File: src/rtl/pifo_req_issuer.sv
// pifo_req_issuer
//   Request-side front end for the multi-tree SRAM PIFO. Accepts push/pop
//   requests over valid/ready, spaces issues to trees sharing a root RPU,
//   tracks per-tree occupancy (dropping pushes to full trees, answering pops
//   to empty trees locally) and tags pops so returned data is matched to its
//   tree in acceptance order.
//
// Ports
//   i_clk, i_rst             clock, synchronous active-high reset
//   i_req_valid/o_req_ready  request handshake (ready ignores valid)
//   i_req_op                 0 = push, 1 = pop
//   i_req_tree, i_req_data   target tree, push payload
//   o_tree_id, o_push, o_push_data, o_pop   shared PIFO request port
//   i_pop_data               PIFO pop data, valid POP_LAT cycles after o_pop
//   o_rsp_valid/tree/data/empty             pop response (no backpressure)
//   o_drop                   pulse: push dropped, tree full
//
// Optional feature
//   PIFO_REQ_STATS_EN: adds 32-bit o_push_cnt, o_pop_cnt, o_drop_cnt counting
//   issued pushes, issued (non-empty) pops and drops.
module pifo_req_issuer #(
  parameter int PTW       = 16,
  parameter int MTW       = 0,
  parameter int CTW       = 10,
  parameter int LEVEL     = 4,
  parameter int TREE_NUM  = 4,
  parameter int ISSUE_GAP = 2,
  parameter int POP_LAT   = 1,
  parameter int CAP       = 2*(2**LEVEL-1),
  localparam int TREE_NUM_BITS = (TREE_NUM > 1) ? $clog2(TREE_NUM) : 1,
  localparam int DW            = MTW + PTW
) (
  input  logic                     i_clk,
  input  logic                     i_rst,
  input  logic                     i_req_valid,
  output logic                     o_req_ready,
  input  logic                     i_req_op,
  input  logic [TREE_NUM_BITS-1:0] i_req_tree,
  input  logic [DW-1:0]            i_req_data,
  output logic [TREE_NUM_BITS-1:0] o_tree_id,
  output logic                     o_push,
  output logic [DW-1:0]            o_push_data,
  output logic                     o_pop,
  input  logic [DW-1:0]            i_pop_data,
  output logic                     o_rsp_valid,
  output logic [TREE_NUM_BITS-1:0] o_rsp_tree,
  output logic [DW-1:0]            o_rsp_data,
  output logic                     o_rsp_empty,
`ifdef PIFO_REQ_STATS_EN
  output logic [31:0]              o_push_cnt,
  output logic [31:0]              o_pop_cnt,
  output logic [31:0]              o_drop_cnt,
`endif
  output logic                     o_drop
);

  localparam int LEVEL_BITS = (LEVEL > 1) ? $clog2(LEVEL) : 1;
  localparam int CDW        = (ISSUE_GAP > 1) ? $clog2(ISSUE_GAP) : 1;

  logic [CDW-1:0]           cooldown [LEVEL];
  logic [CTW-1:0]           occ      [TREE_NUM];
  logic                     tag_v     [POP_LAT+1];
  logic [TREE_NUM_BITS-1:0] tag_tree  [POP_LAT+1];
  logic                     tag_empty [POP_LAT+1];

  logic [LEVEL_BITS-1:0] req_root;
  logic accept, can_push, can_pop;
  logic issue_push, issue_pop, issue_drop;

  assign req_root    = LEVEL_BITS'(32'(i_req_tree) & (LEVEL-1));
  assign o_req_ready = !i_rst && (cooldown[req_root] == '0);
  assign accept      = i_req_valid && o_req_ready;
  assign can_push    = occ[i_req_tree] < CTW'(CAP);
  assign can_pop     = occ[i_req_tree] != '0;
  assign issue_push  = accept && !i_req_op && can_push;
  assign issue_drop  = accept && !i_req_op && !can_push;
  assign issue_pop   = accept && i_req_op && can_pop;

  // Per-root issue spacing: the accepting root reloads, all others count down.
  always_ff @(posedge i_clk) begin
    for (int unsigned r = 0; r < LEVEL; r++) begin
      if (i_rst)
        cooldown[r] <= '0;
      else if (accept && (LEVEL_BITS'(r) == req_root))
        cooldown[r] <= CDW'(ISSUE_GAP-1);
      else if (cooldown[r] != '0)
        cooldown[r] <= cooldown[r] - CDW'(1);
    end
  end

  always_ff @(posedge i_clk) begin
    if (i_rst) begin
      for (int unsigned t = 0; t < TREE_NUM; t++) occ[t] <= '0;
    end else if (issue_push) begin
      occ[i_req_tree] <= occ[i_req_tree] + CTW'(1);
    end else if (issue_pop) begin
      occ[i_req_tree] <= occ[i_req_tree] - CTW'(1);
    end
  end

  // Issue port: pulses for one cycle; tree id and payload hold until the next issue.
  always_ff @(posedge i_clk) begin
    if (i_rst) begin
      o_push      <= 1'b0;
      o_pop       <= 1'b0;
      o_drop      <= 1'b0;
      o_tree_id   <= '0;
      o_push_data <= '0;
    end else begin
      o_push <= issue_push;
      o_pop  <= issue_pop;
      o_drop <= issue_drop;
      if (issue_push || issue_pop) o_tree_id <= i_req_tree;
      if (issue_push) o_push_data <= i_req_data;
    end
  end

  // Every accepted pop (empty or not) rides the same fixed-length pipe, so
  // locally answered empties stay ordered with real PIFO returns.
  always_ff @(posedge i_clk) begin
    if (i_rst) begin
      for (int unsigned i = 0; i <= POP_LAT; i++) begin
        tag_v[i]     <= 1'b0;
        tag_tree[i]  <= '0;
        tag_empty[i] <= 1'b0;
      end
    end else begin
      tag_v[0]     <= accept && i_req_op;
      tag_tree[0]  <= i_req_tree;
      tag_empty[0] <= !can_pop;
      for (int unsigned i = 1; i <= POP_LAT; i++) begin
        tag_v[i]     <= tag_v[i-1];
        tag_tree[i]  <= tag_tree[i-1];
        tag_empty[i] <= tag_empty[i-1];
      end
    end
  end

  always_comb begin
    o_rsp_valid = tag_v[POP_LAT] && !i_rst;
    o_rsp_tree  = '0;
    o_rsp_empty = 1'b0;
    o_rsp_data  = '0;
    if (o_rsp_valid) begin
      o_rsp_tree  = tag_tree[POP_LAT];
      o_rsp_empty = tag_empty[POP_LAT];
      o_rsp_data  = tag_empty[POP_LAT] ? '1 : i_pop_data;
    end
  end

`ifdef PIFO_REQ_STATS_EN
  always_ff @(posedge i_clk) begin
    if (i_rst) begin
      o_push_cnt <= '0;
      o_pop_cnt  <= '0;
      o_drop_cnt <= '0;
    end else begin
      o_push_cnt <= o_push_cnt + 32'(issue_push);
      o_pop_cnt  <= o_pop_cnt  + 32'(issue_pop);
      o_drop_cnt <= o_drop_cnt + 32'(issue_drop);
    end
  end
`endif

endmodule

File: config.mk
export PLATFORM = asap7
export DESIGN_NAME = pifo_req_issuer
export DESIGN_NICKNAME = d
export VERILOG_FILES = /design/src/rtl/pifo_req_issuer.sv
export SDC_FILE = /design/constraint.sdc
export NUM_CORES = 1
export LEC_CHECK = 0
export ABC_AREA = 0
export BUFFER_PORTS_ARGS = -buffer_cell BUFx2_ASAP7_75t_R
export CAP_MARGIN = 20
export CORE_MARGIN = 0.75
export CORE_UTILIZATION = 50
export CORNER = TC
export CTS_CLUSTER_DIAMETER = 10
export DETAILED_ROUTE_END_ITERATION = 8
export GPL_ROUTABILITY_DRIVEN = 0
export HOLD_SLACK_MARGIN = 8.0
export PLACE_DENSITY = 0.77
export REMOVE_ABC_BUFFERS = 1
export SETUP_SLACK_MARGIN = 40.0
export SLEW_MARGIN = 10
export SYNTH_ARGS = -nofsm -noshare
export SYNTH_HDL_FRONTEND = slang
export SYNTH_SLANG_ARGS = --single-unit
File: constraint.sdc
# times in ps, capacitances in fF
create_clock -name i_clk -period 585 [get_ports i_clk]
set_clock_uncertainty 20 [all_clocks]
set_input_delay 58.5 -clock i_clk [delete_from_list [all_inputs] [get_ports i_clk]]
set_output_delay 58.5 -clock i_clk [all_outputs]
set_load 1 [all_outputs]
==> results of run 1 <==
[Yosys cell counts (all sizes together)]
library cell,instances
AND2,21
AND3,8
AND4,3
AND5,2
AO21,26
AO211,1
AO22,3
AO221,3
AO32,10
AOI21,4
AOI211,1
BUF,29
DFFHQN,73
FA,1
INV,57
NAND2,26
NOR2,20
OA21,28
OA211,36
OA22,1
OA31,1
OAI21,9
OAI22,12
OR2,26
OR3,10
OR4,3
OR5,2
XNOR2,5
XOR2,1
[routing by layer]
metal  global-route usage, %  vias to the layer above  routed length [um]
M7                         0                        -                   0
M6                         0                        0                   0
M5                      2.74                        0                  29
M4                      2.65                       34                 151
M3                      18.5                      278                 480
M2                      22.4                     2059                 401
M1                         -                     1589                   -
[what timing repair did]
action / CTS / global route
setup endpoints to repair: 0 / 0
hold buffers: 1 / 1
setup buffers: 0 / 0
hold endpoints to repair: 4 / 1
[logic make-up (layout without fill, tap and decap cells)]
kind of cell | Yosys count | after routing
fa+ha+maj | 1 | 1
flops | 73 | 73
compound gates | 135 | 135
xor+xnor | 6 | 6
buf+inv | 86 | 168
simple gates | 121 | 121
[cells in the final DEF, fill, tap and decap left out, types with 4 or more instances in the layout]
cell type,synthesis,layout
BUFx2,16,90
AND2x2,21,21
OA211x2,36,36
OR3x1,10,10
DFFHQNx1,73,73
INVx1,55,55
BUFx3,9,13
AO21x1,25,25
AO32x1,10,10
OA21x2,28,28
NAND2x1,26,26
AND3x1,8,8
OAI21x1,9,9
OAI22x1,12,12
AOI21x1,4,4
NOR2x1,20,20
OR2x2,26,26
[through the flow]
| stage | std cells | area [sq um] |
|---|---|---|
| after floorplan | 393 | 51.2 |
| after global routing | 580 | 63.2 |
| after detailed placement | 562 | 60.4 |
| final | 580 | 63.2 |
| after CTS | 579 | 63.2 |
| after global placement | 562 | 60.4 |
[worst max-delay path: cells and delay by family]
family / cells / cell delay (ps)
AND/OR/NAND/NOR: 2 / 97
buffers and inverters: 4 / 113
adder cells (fa/ha/maj): 1 / 39
XOR/XNOR: 1 / 26
AO/OA/AOI/OAI: 6 / 222
[report_power, final]
group	leakage (uW)	internal (uW)	switching [uW]
clock network	0.00342	71.5	62.1
logic	0.0409	26.6	31.9
registers	0.0162	157	3.86
total	0.0605	255	97.8
[worst paths after layout]
path	slack [ps]	end	from	cells past startpoint
max reg2reg	77	occ[0][8]	occ[2][7]	13
min	15	cooldown[0]	i_req_valid	3
min reg2reg	22	tag_tree[0][2]	tag_tree[0][0]	1
max	70	occ[0][8]	i_req_tree[0]	14
[flip-flops by register name, summed over array words and instances, names as in the netlist]
| register | cells |
|---|---|
| o_pop | 1 |
| o_drop | 1 |
| o_push_data | 16 |
| o_tree_id | 2 |
| o_push | 1 |
| tag_empty | 2 |
| occ | 40 |
| tag_v | 2 |
| tag_tree | 4 |
| cooldown | 4 |
[area by class of cell]
cell class / count / area [sq um] / area share (%)
repair buffers: 95 / 7.19 / 11.4
inverters: 57 / 2.52 / 3.99
multi-input cells: 263 / 27.4 / 43.3
flip-flops and latches: 73 / 21.3 / 33.7
clock buffers: 12 / 1.97 / 3.11
well taps: 76 / 2.22 / 3.50
clock inverters: 4 / 0.700 / 1.11
==> reports/qor.txt, run 1 <==
status: complete, no violations
sequential share of the synthesized area: 39.5%
IO buf count: 79
PostCTS Resize Cnt: 0
DP Wirelength: 791 um
Compound-Gate Fraction of Synth Area: 28.6%
Avg WL per Cell: 1.83 um
clock insertion delay at the later pin of the skew report: 69 ps
io pins: 80
dominant cell type by area after synthesis: DFFHQNx1
largest net degree at the start of global routing: 47
Max-slew headroom: 66.0%
leakage power: 0.0605 uW
Fin. Hold Viols: 0
Clk pin slew, worst setup/hold paths: 42 ps
PD cells: 5580 mW/mm^2
drc violations: 0
Via density: 6.83
crit end category: flip-flop
Die Span Y: 11.9 um
clock sinks: 73
largest stage delay on the critical path: 64 ps
die area: 141 sq um
Clock Path Buffers: 2
data required time of the worst path: 629 ps
Clock Tree Root: BUFx2
CTS tree: built
RSZ-0062 raised after global routing: false
Final setup viols: 0
total number of vias: 3960
Post-Place Worst Slack: 4.60 ps
Simple-Gate Fraction of Synth Area: 20.0%
share of layout cells above drive strength 1: 46.0%
diodes inserted: 0
# rows: 38
XOR/XNOR Fraction of Synth Area: 1.84%
PnR Total Power: 353 uW
die width: 11.9 um
post-synth top area share: 39.5%
Final WS setup: 69.9 ps
Initial Utilization: 50.6%
core footprint: 106 sq um
largest cells by area after synthesis: DFFHQNx1 40%, OA211x2 7.8%, OA21x2 5.3%, INVx1 4.5%, NAND2x1 4.2%
first-pass GRT wire length: 1.73 mm
grt ovf: 0
synthesized-area fraction occupied by adder cells: 0.379%
Synth Register Bits: 73
largest family of logic cells by synthesized area: compound AO/OA/AOI/OAI gates
Slew @ Worst Pin: 109 ps
worst hold-check path type: primary input to flip-flop
Period minus WS final: 515 ps
initial DRC count: 60
Layout Area Growth over Synthesis: 17.5%
vias in the first global route: 3711
number of buffers created by CTS: 9
fillcell total: 524
Core Util, Final: 59.5%
Total Negative Setup Slacks: 0 ps
Slew Limit Fails: 0
H-tree levels: 3
worst hold-check slack: 14.6 ps
Setup crit start kind: primary input
Yosys cell types: 35
Max Cap Violations: 0
Crit Path Class: primary input to flip-flop
Worst Path Max Fanout: 13
gr usage total: 9.47%
Crit-path slowest cell: OR5x1
worst-path cell chain: BUFx2 > INVx1 > OA211x2 > AO21x1 > OR5x1 > OAI21x1 > INVx2 > FAx1 > INVx1 > OR3x1 > AO221x1 > OA211x2 > XNOR2x1 > AO32x1
yosys warns: 1
Total Wirelength: 1.06 mm
maximum vdd drop: 2990 uV
drt first pass iters: 4
number of standard cells after synthesis: 422
Worst EP arrival: 559 ps
nets: 538
Mean Syn Cell Area: 0.128 sq um
Max Clock Freq: 1.94 GHz
final worst path period share: 88.1%
Detail Route Antenna Nets: 0
Post-Syn Area: 53.8 sq um
No activity file was read; power rests on OpenSTA's default activity.
==> inputs of run 2 (changes only) <==
--- a/config.mk
+++ b/config.mk
@@ -16,7 +16,6 @@
 export GPL_ROUTABILITY_DRIVEN = 0
 export HOLD_SLACK_MARGIN = 8.0
 export PLACE_DENSITY = 0.77
-export REMOVE_ABC_BUFFERS = 1
 export SETUP_SLACK_MARGIN = 40.0
 export SLEW_MARGIN = 10
 export SYNTH_ARGS = -nofsm -noshare
==> run 2 against run 1 <==
Against the previous run: final cell count up 0.17%; combinational power rose by 1%; global-route usage is 0.59 points higher; first-iteration DRC count up 90%; sequential cell count stayed put; clock-buffer cell count fell by 1; non-clock buffer count grew 1; highest routed layer unchanged.
==> reports/qor.txt, run 2 (synthesized netlist as in run 1, its figures left out) <==
status: complete, no violations (unchanged)
Avg WL per Cell: 1.96 um (was 1.83 um)
io pins: 80 (unchanged)
initial DRC count: 114 (was 60)
Slew Limit Fails: 0 (unchanged)
Crit Path Class: flip-flop to flip-flop (was primary input to flip-flop)
registers with the most flip-flops: occ (40), o_push_data (16) (unchanged)
DP Wirelength: 835 um (was 791 um)
Clock Path Buffers: 2 (unchanged)
Post-Place Worst Slack: 24.2 ps (was 4.60 ps)
die width: 11.9 um (unchanged)
Slew @ Worst Pin: 111 ps (was 109 ps)
PD cells: 5050 mW/mm^2 (was 5580 mW/mm^2)
maximum vdd drop: 2240 uV (was 2990 uV)
vias in the first global route: 3751 (was 3711)
postcts setup bufs: 0 (unchanged)
clock insertion delay at the later pin of the skew report: 68 ps (was 69 ps)
crit end category: flip-flop (unchanged)
Period minus WS final: 504 ps (was 515 ps)
DP Area: 60.5 sq um (was 60.4 sq um)
# rows: 38 (unchanged)
CP dominant cell by count: OA211x2
Die Span Y: 11.9 um (unchanged)
largest net degree at the start of global routing: 25 (was 47)
die area: 141 sq um (unchanged)
leakage power: 0.0591 uW (was 0.0605 uW)
Setup crit start kind: flip-flop (was primary input)
most frequent cells in the layout: 91 x BUFx2, 73 x DFFHQNx1, 55 x INVx1 (was 90 x BUFx2, 73 x DFFHQNx1, 55 x INVx1)
Worst Path Max Fanout: 5 (was 13)
Worst EP arrival: 538 ps (was 559 ps)
Max-slew headroom: 65.4% (was 66.0%)
Total Wirelength: 1.14 mm (was 1.06 mm)
number of buffers created by CTS: 9 (unchanged)
share of layout cells above drive strength 1: 46.1% (was 46.0%)
Layout Cells excl Fill: 581 (was 580)
drt first pass iters: 4 (unchanged)
Initial Utilization: 50.6% (unchanged)
Crit-path slowest cell: OR5x1 (unchanged)
max reg flops: 40 (unchanged)
largest stage delay on the critical path: 68 ps (was 64 ps)
gr usage total: 10.1% (was 9.47%)
data required time of the worst path: 619 ps (was 629 ps)
Max Clock Freq: 1.98 GHz (was 1.94 GHz)
DP Cell Count: 563 (was 562)
final worst path period share: 86.1% (was 88.1%)
Final WS setup: 81.2 ps (was 69.9 ps)
IO buf count: 79 (unchanged)
Biggest register: occ (unchanged)
Max Cap Violations: 0 (unchanged)
Clk pin slew, worst setup/hold paths: 38 ps (was 42 ps)
Layout Area Growth over Synthesis: 15.7% (was 17.5%)
Fin. Hold Viols: 0 (unchanged)
first-pass GRT wire length: 1.77 mm (was 1.73 mm)
diodes inserted: 0 (unchanged)
clock sinks: 73 (unchanged)
H-tree levels: 3 (unchanged)
syn_nets: 461
Total Negative Setup Slacks: 0 ps (unchanged)
nets: 539 (was 538)
core footprint: 106 sq um (unchanged)
Via density: 6.98 (was 6.83)
Detail Route Antenna Nets: 0 (unchanged)
worst-path cell chain: NAND2x1 > OA211x2 > AO21x1 > OR5x1 > OAI21x1 > INVx2 > FAx1 > INVx1 > OR3x1 > AO221x1 > OA211x2 > XNOR2x1 > AO32x1 (was BUFx2 > INVx1 > OA211x2 > AO21x1 > OR5x1 > OAI21x1 > INVx2 > FAx1 > INVx1 > OR3x1 > AO221x1 > OA211x2 > XNOR2x1 > AO32x1)
worst hold-check slack: 16.3 ps (was 14.6 ps)
drc violations: 0 (unchanged)
worst hold-check path type: primary input to flip-flop (unchanged)
Clock Tree Root: BUFx2 (unchanged)
Final setup viols: 0 (unchanged)
Final Instance Area: 62.3 sq um (was 63.2 sq um)
RSZ-0062 raised after global routing: false (unchanged)
total number of vias: 4057 (was 3960)
commonest non-fill, non-tap cell in the layout: BUFx2 (unchanged)
CTS tree: built (unchanged)
grt ovf: 0 (unchanged)
## run 2: final cells by class
type | count | area (sq um)
fillers | 551 | 44.1
multi-input cells | 263 | 27.4
flip-flops and latches | 73 | 21.3
repair buffers | 96 | 7.28
inverters | 57 | 2.52
well taps | 76 | 2.22
clock buffers | 11 | 1.17
clock inverters | 5 | 0.437
## run 2: path summary, 6_finish.rpt
kind,startpoint,endpoint,slack [ps],cells past startpoint
setup / recovery,occ[3][1],occ[1][8],81,13
hold reg to reg,tag_tree[0][1],tag_tree[0][3],28,1
setup reg to reg,occ[3][1],occ[1][8],81,13
hold / removal,i_req_valid,cooldown[0],16,3
## run 2: through the flow
| step | utilization [%] | total power (uW) |
|---|---|---|
| floorplan | - | 216 |
| global placement | 56.9 | 226 |
| detailed placement | 56.9 | 226 |
| CTS | 58.4 | 315 |
| global route | 58.5 | 324 |
| finish | 58.5 | 315 |
## run 2: critical path: cells and delay by family (launching register included)
kind	cells	cell delay, ps
AO/OA/AOI/OAI	6	197
AND/OR/NAND/NOR	3	114
flip-flops	1	67
buffers and inverters	2	38
adder cells (fa/ha/maj)	1	35
XOR/XNOR	1	18
## run 2: power by group
| group | switching, uW | internal (uW) | leakage [uW] | total, uW |
|---|---|---|---|---|
| clock network | 56.1 | 38.4 | 0.00191 | 94.5 |
| logic | 32.4 | 26.7 | 0.0410 | 59.2 |
| registers | 3.89 | 157 | 0.0162 | 161 |
| total | 92.5 | 222 | 0.0591 | 315 |
## run 2: metal layers
layer  track usage [%]  routed length [um]  vias to the layer above
M3                20.2                 546                      253
M1                   -                   -                     1592
M6                   0                   0                        0
M2                22.4                 404                     2143
M5                3.26                  55                        0
M7                   0                   0                        -
M4                3.23                 132                       69
## run 2: what timing repair did
item | in CTS | in global routing
endpoints found under the hold margin | 0 | 5
setup endpoints to repair | 0 | 0
hold buffers | 0 | 2
gates resized for setup | 0 | 0
==> inputs of run 3 (changes only) <==
--- a/config.mk
+++ b/config.mk
@@ -15,7 +15,7 @@
 export DETAILED_ROUTE_END_ITERATION = 8
 export GPL_ROUTABILITY_DRIVEN = 0
 export HOLD_SLACK_MARGIN = 8.0
-export PLACE_DENSITY = 0.77
+export PLACE_DENSITY = 0.74
 export SETUP_SLACK_MARGIN = 40.0
 export SLEW_MARGIN = 10
 export SYNTH_ARGS = -nofsm -noshare
==> constraint.sdc (replaced) <==
# times in ps, capacitances in fF
create_clock -name i_clk -period 510 [get_ports i_clk]
set_clock_uncertainty 20 [all_clocks]
set_input_delay 51 -clock i_clk [delete_from_list [all_inputs] [get_ports i_clk]]
set_output_delay 51 -clock i_clk [all_outputs]
set_load 1 [all_outputs]
==> run 3 against run 2 <==
Against the previous run: combinational power is 28% higher; clock power increased by 19%; critical endpoint is now occ[2][8]; die area unchanged; via count is 5.4% higher; power rose by 18%; design area grew 5.0%; setup slack worse by 32 ps; clock-buffer cell count shrank 1; routed wire length rose by 0.70%; worst hold slack got worse by 3.0 ps.
==> reports/qor.txt, run 3 (synthesized netlist as in run 1, its figures left out) <==
status: complete, no violations (unchanged)
Hold Path Origin: i_req_data[3] (was i_req_valid)
core footprint: 106 sq um (unchanged)
die area: 141 sq um (unchanged)
Clock Path Buffers: 2 (unchanged)
worst-path cell chain: NAND2x1 > OA211x2 > AO21x1 > OR5x1 > OAI21x1 > INVx2 > FAx1 > INVx1 > OR3x1 > AO221x1 > OA211x2 > XNOR2x1 > AO32x1 (unchanged)
Avg WL per Cell: 1.86 um (was 1.96 um)
syn_nets: 461 (unchanged)
PD cells: 5690 mW/mm^2 (was 5050 mW/mm^2)
max reg flops: 40 (unchanged)
leakage power: 0.0630 uW (was 0.0591 uW)
Max Clock Freq: 2.17 GHz (was 1.98 GHz)
Worst EP arrival: 494 ps (was 538 ps)
Total Wirelength: 1.15 mm (was 1.14 mm)
first-pass GRT wire length: 1.78 mm (was 1.77 mm)
Initial Utilization: 50.6% (unchanged)
Biggest register: occ (unchanged)
Clock Tree Root: BUFx2 (unchanged)
Via density: 6.94 (was 6.98)
final worst path period share: 90.3% (was 86.1%)
Max Cap Violations: 0 (unchanged)
Worst Setup SP: occ[3][1] (unchanged)
gr usage total: 9.99% (was 10.1%)
H-tree levels: 3 (unchanged)
most frequent cells in the layout: 103 x BUFx2, 73 x DFFHQNx1, 55 x INVx1 (was 91 x BUFx2, 73 x DFFHQNx1, 55 x INVx1)
initial DRC count: 111 (was 114)
clock sinks: 73 (unchanged)
Slew @ Worst Pin: 111 ps (about the same)
total number of vias: 4276 (was 4057)
registers with the most flip-flops: occ (40), o_push_data (16) (unchanged)
diodes inserted: 0 (unchanged)
share of layout cells above drive strength 1: 49.6% (was 46.1%)
maximum vdd drop: 3010 uV (was 2240 uV)
PostCTS Resize Cnt: 0 (unchanged)
Max-slew headroom: 65.3% (was 65.4%)
Setup crit start kind: flip-flop (unchanged)
largest net degree at the start of global routing: 23 (was 25)
drc violations: 0 (unchanged)
DP Wirelength: 850 um (was 835 um)
Crit-path slowest cell: DFFHQNx1 (was OR5x1)
R2R Path Start: occ[3][1] (unchanged)
drt first pass iters: 4 (unchanged)
IO buf count: 79 (unchanged)
number of buffers created by CTS: 9 (unchanged)
Detail Route Antenna Nets: 0 (unchanged)
grt ovf: 0 (unchanged)
Core Util, Final: 61.5% (was 58.5%)
RSZ-0062 raised after global routing: true (was false)
worst hold-check slack: 13.3 ps (was 16.3 ps)
crit end category: flip-flop (unchanged)
Final setup viols: 0 (unchanged)
vias in the first global route: 3831 (was 3751)
Fin. Hold Viols: 0 (unchanged)
largest stage delay on the critical path: 67 ps (was 68 ps)
CTS tree: built (unchanged)
Layout Area Growth over Synthesis: 21.5% (was 15.7%)
Crit Path Class: flip-flop to flip-flop (unchanged)
clock insertion delay at the later pin of the skew report: 68 ps (about the same)
Die Span Y: 11.9 um (unchanged)
Slew Limit Fails: 0 (unchanged)
Worst Path Max Fanout: 4 (was 5)
Period minus WS final: 461 ps (was 504 ps)
CP dominant cell by count: OA211x2 (unchanged)
nets: 574 (was 539)
worst hold-check path type: primary input to flip-flop (unchanged)
Clk pin slew, worst setup/hold paths: 40 ps (was 38 ps)
die width: 11.9 um (unchanged)
data required time of the worst path: 544 ps (was 619 ps)
io pins: 80 (unchanged)
# rows: 38 (unchanged)
commonest non-fill, non-tap cell in the layout: BUFx2 (unchanged)
-- run 3: changes by cell type in the layout (fill, tap and decap cells not counted) --
cell,before,now
BUFx3,14,36
BUFx2,91,103
INVx5,1,3
CKINVDCx5p33,0,1
INVx3,3,2
INVx6,1,0
-- run 3: routing by layer --
metal / GRT usage [%] / up-vias / wire length, um
M6: 0 / 0 / 0
M4: 2.27 / 74 / 127
M7: 0 / - / 0
M1: - / 1663 / -
M2: 23.9 / 2219 / 441
M3: 19.5 / 320 / 526
M5: 3.14 / 0 / 52
-- run 3: final cells by class --
class | instances | area (sq um)
Multi-Input combinational cell | 263 | 27.4
Fill cell | 549 | 41.0
Sequential cell | 73 | 21.3
Inverter | 57 | 2.52
Clock buffer | 10 | 1.09
Tap cell | 76 | 2.22
Timing Repair Buffer | 131 | 10.1
Clock inverter | 6 | 0.773
-- run 3: final timing paths --
kind                     to  slack (ps)  depth (start not counted)
max               occ[2][8]          49                         13
min          o_push_data[3]          13                          3
max reg2reg       occ[2][8]          49                         13
min reg2reg  tag_tree[0][2]          28                          1
-- run 3: worst max-delay path: cells and delay by family (launching register included) --
kind / cells / cell delay [ps]
flops: 1 / 67
buf+inv: 2 / 36
simple gates: 3 / 96
compound gates: 6 / 179
xor+xnor: 1 / 20
fa+ha+maj: 1 / 27
-- run 3: power breakdown --
part	total (uW)	switching (uW)	internal (uW)	leakage (uW)
clock	112	67.6	44.0	0.00201
sequential	185	4.41	180	0.0162
combinational	75.9	39.1	36.8	0.0448
total	372	111	261	0.0630
-- run 3: stage by stage --
step / area [sq um] / total power, uW / setup slack, ps / setup TNS (ps) / cells
final: 65.4 / 372 / 49.4 / 0 / 616
after global routing: 65.4 / 382 / 35.5 / 0 / 616
after CTS: 63.7 / 368 / 49.4 / 0 / 594
after detailed placement: 61.6 / 263 / -7.91 / -25.1 / 575
after global placement: 61.6 / 263 / 2.10 / 0 / 575
after floorplan: 54.2 / 247 / -33.1 / -148 / 422
-- run 3: what timing repair did --
item | CTS | global route
hold buffers | 3 | 12
hold endpoints to repair | 9 | 12
setup buffers | 0 | 10
setup endpoints to repair | 0 | 4
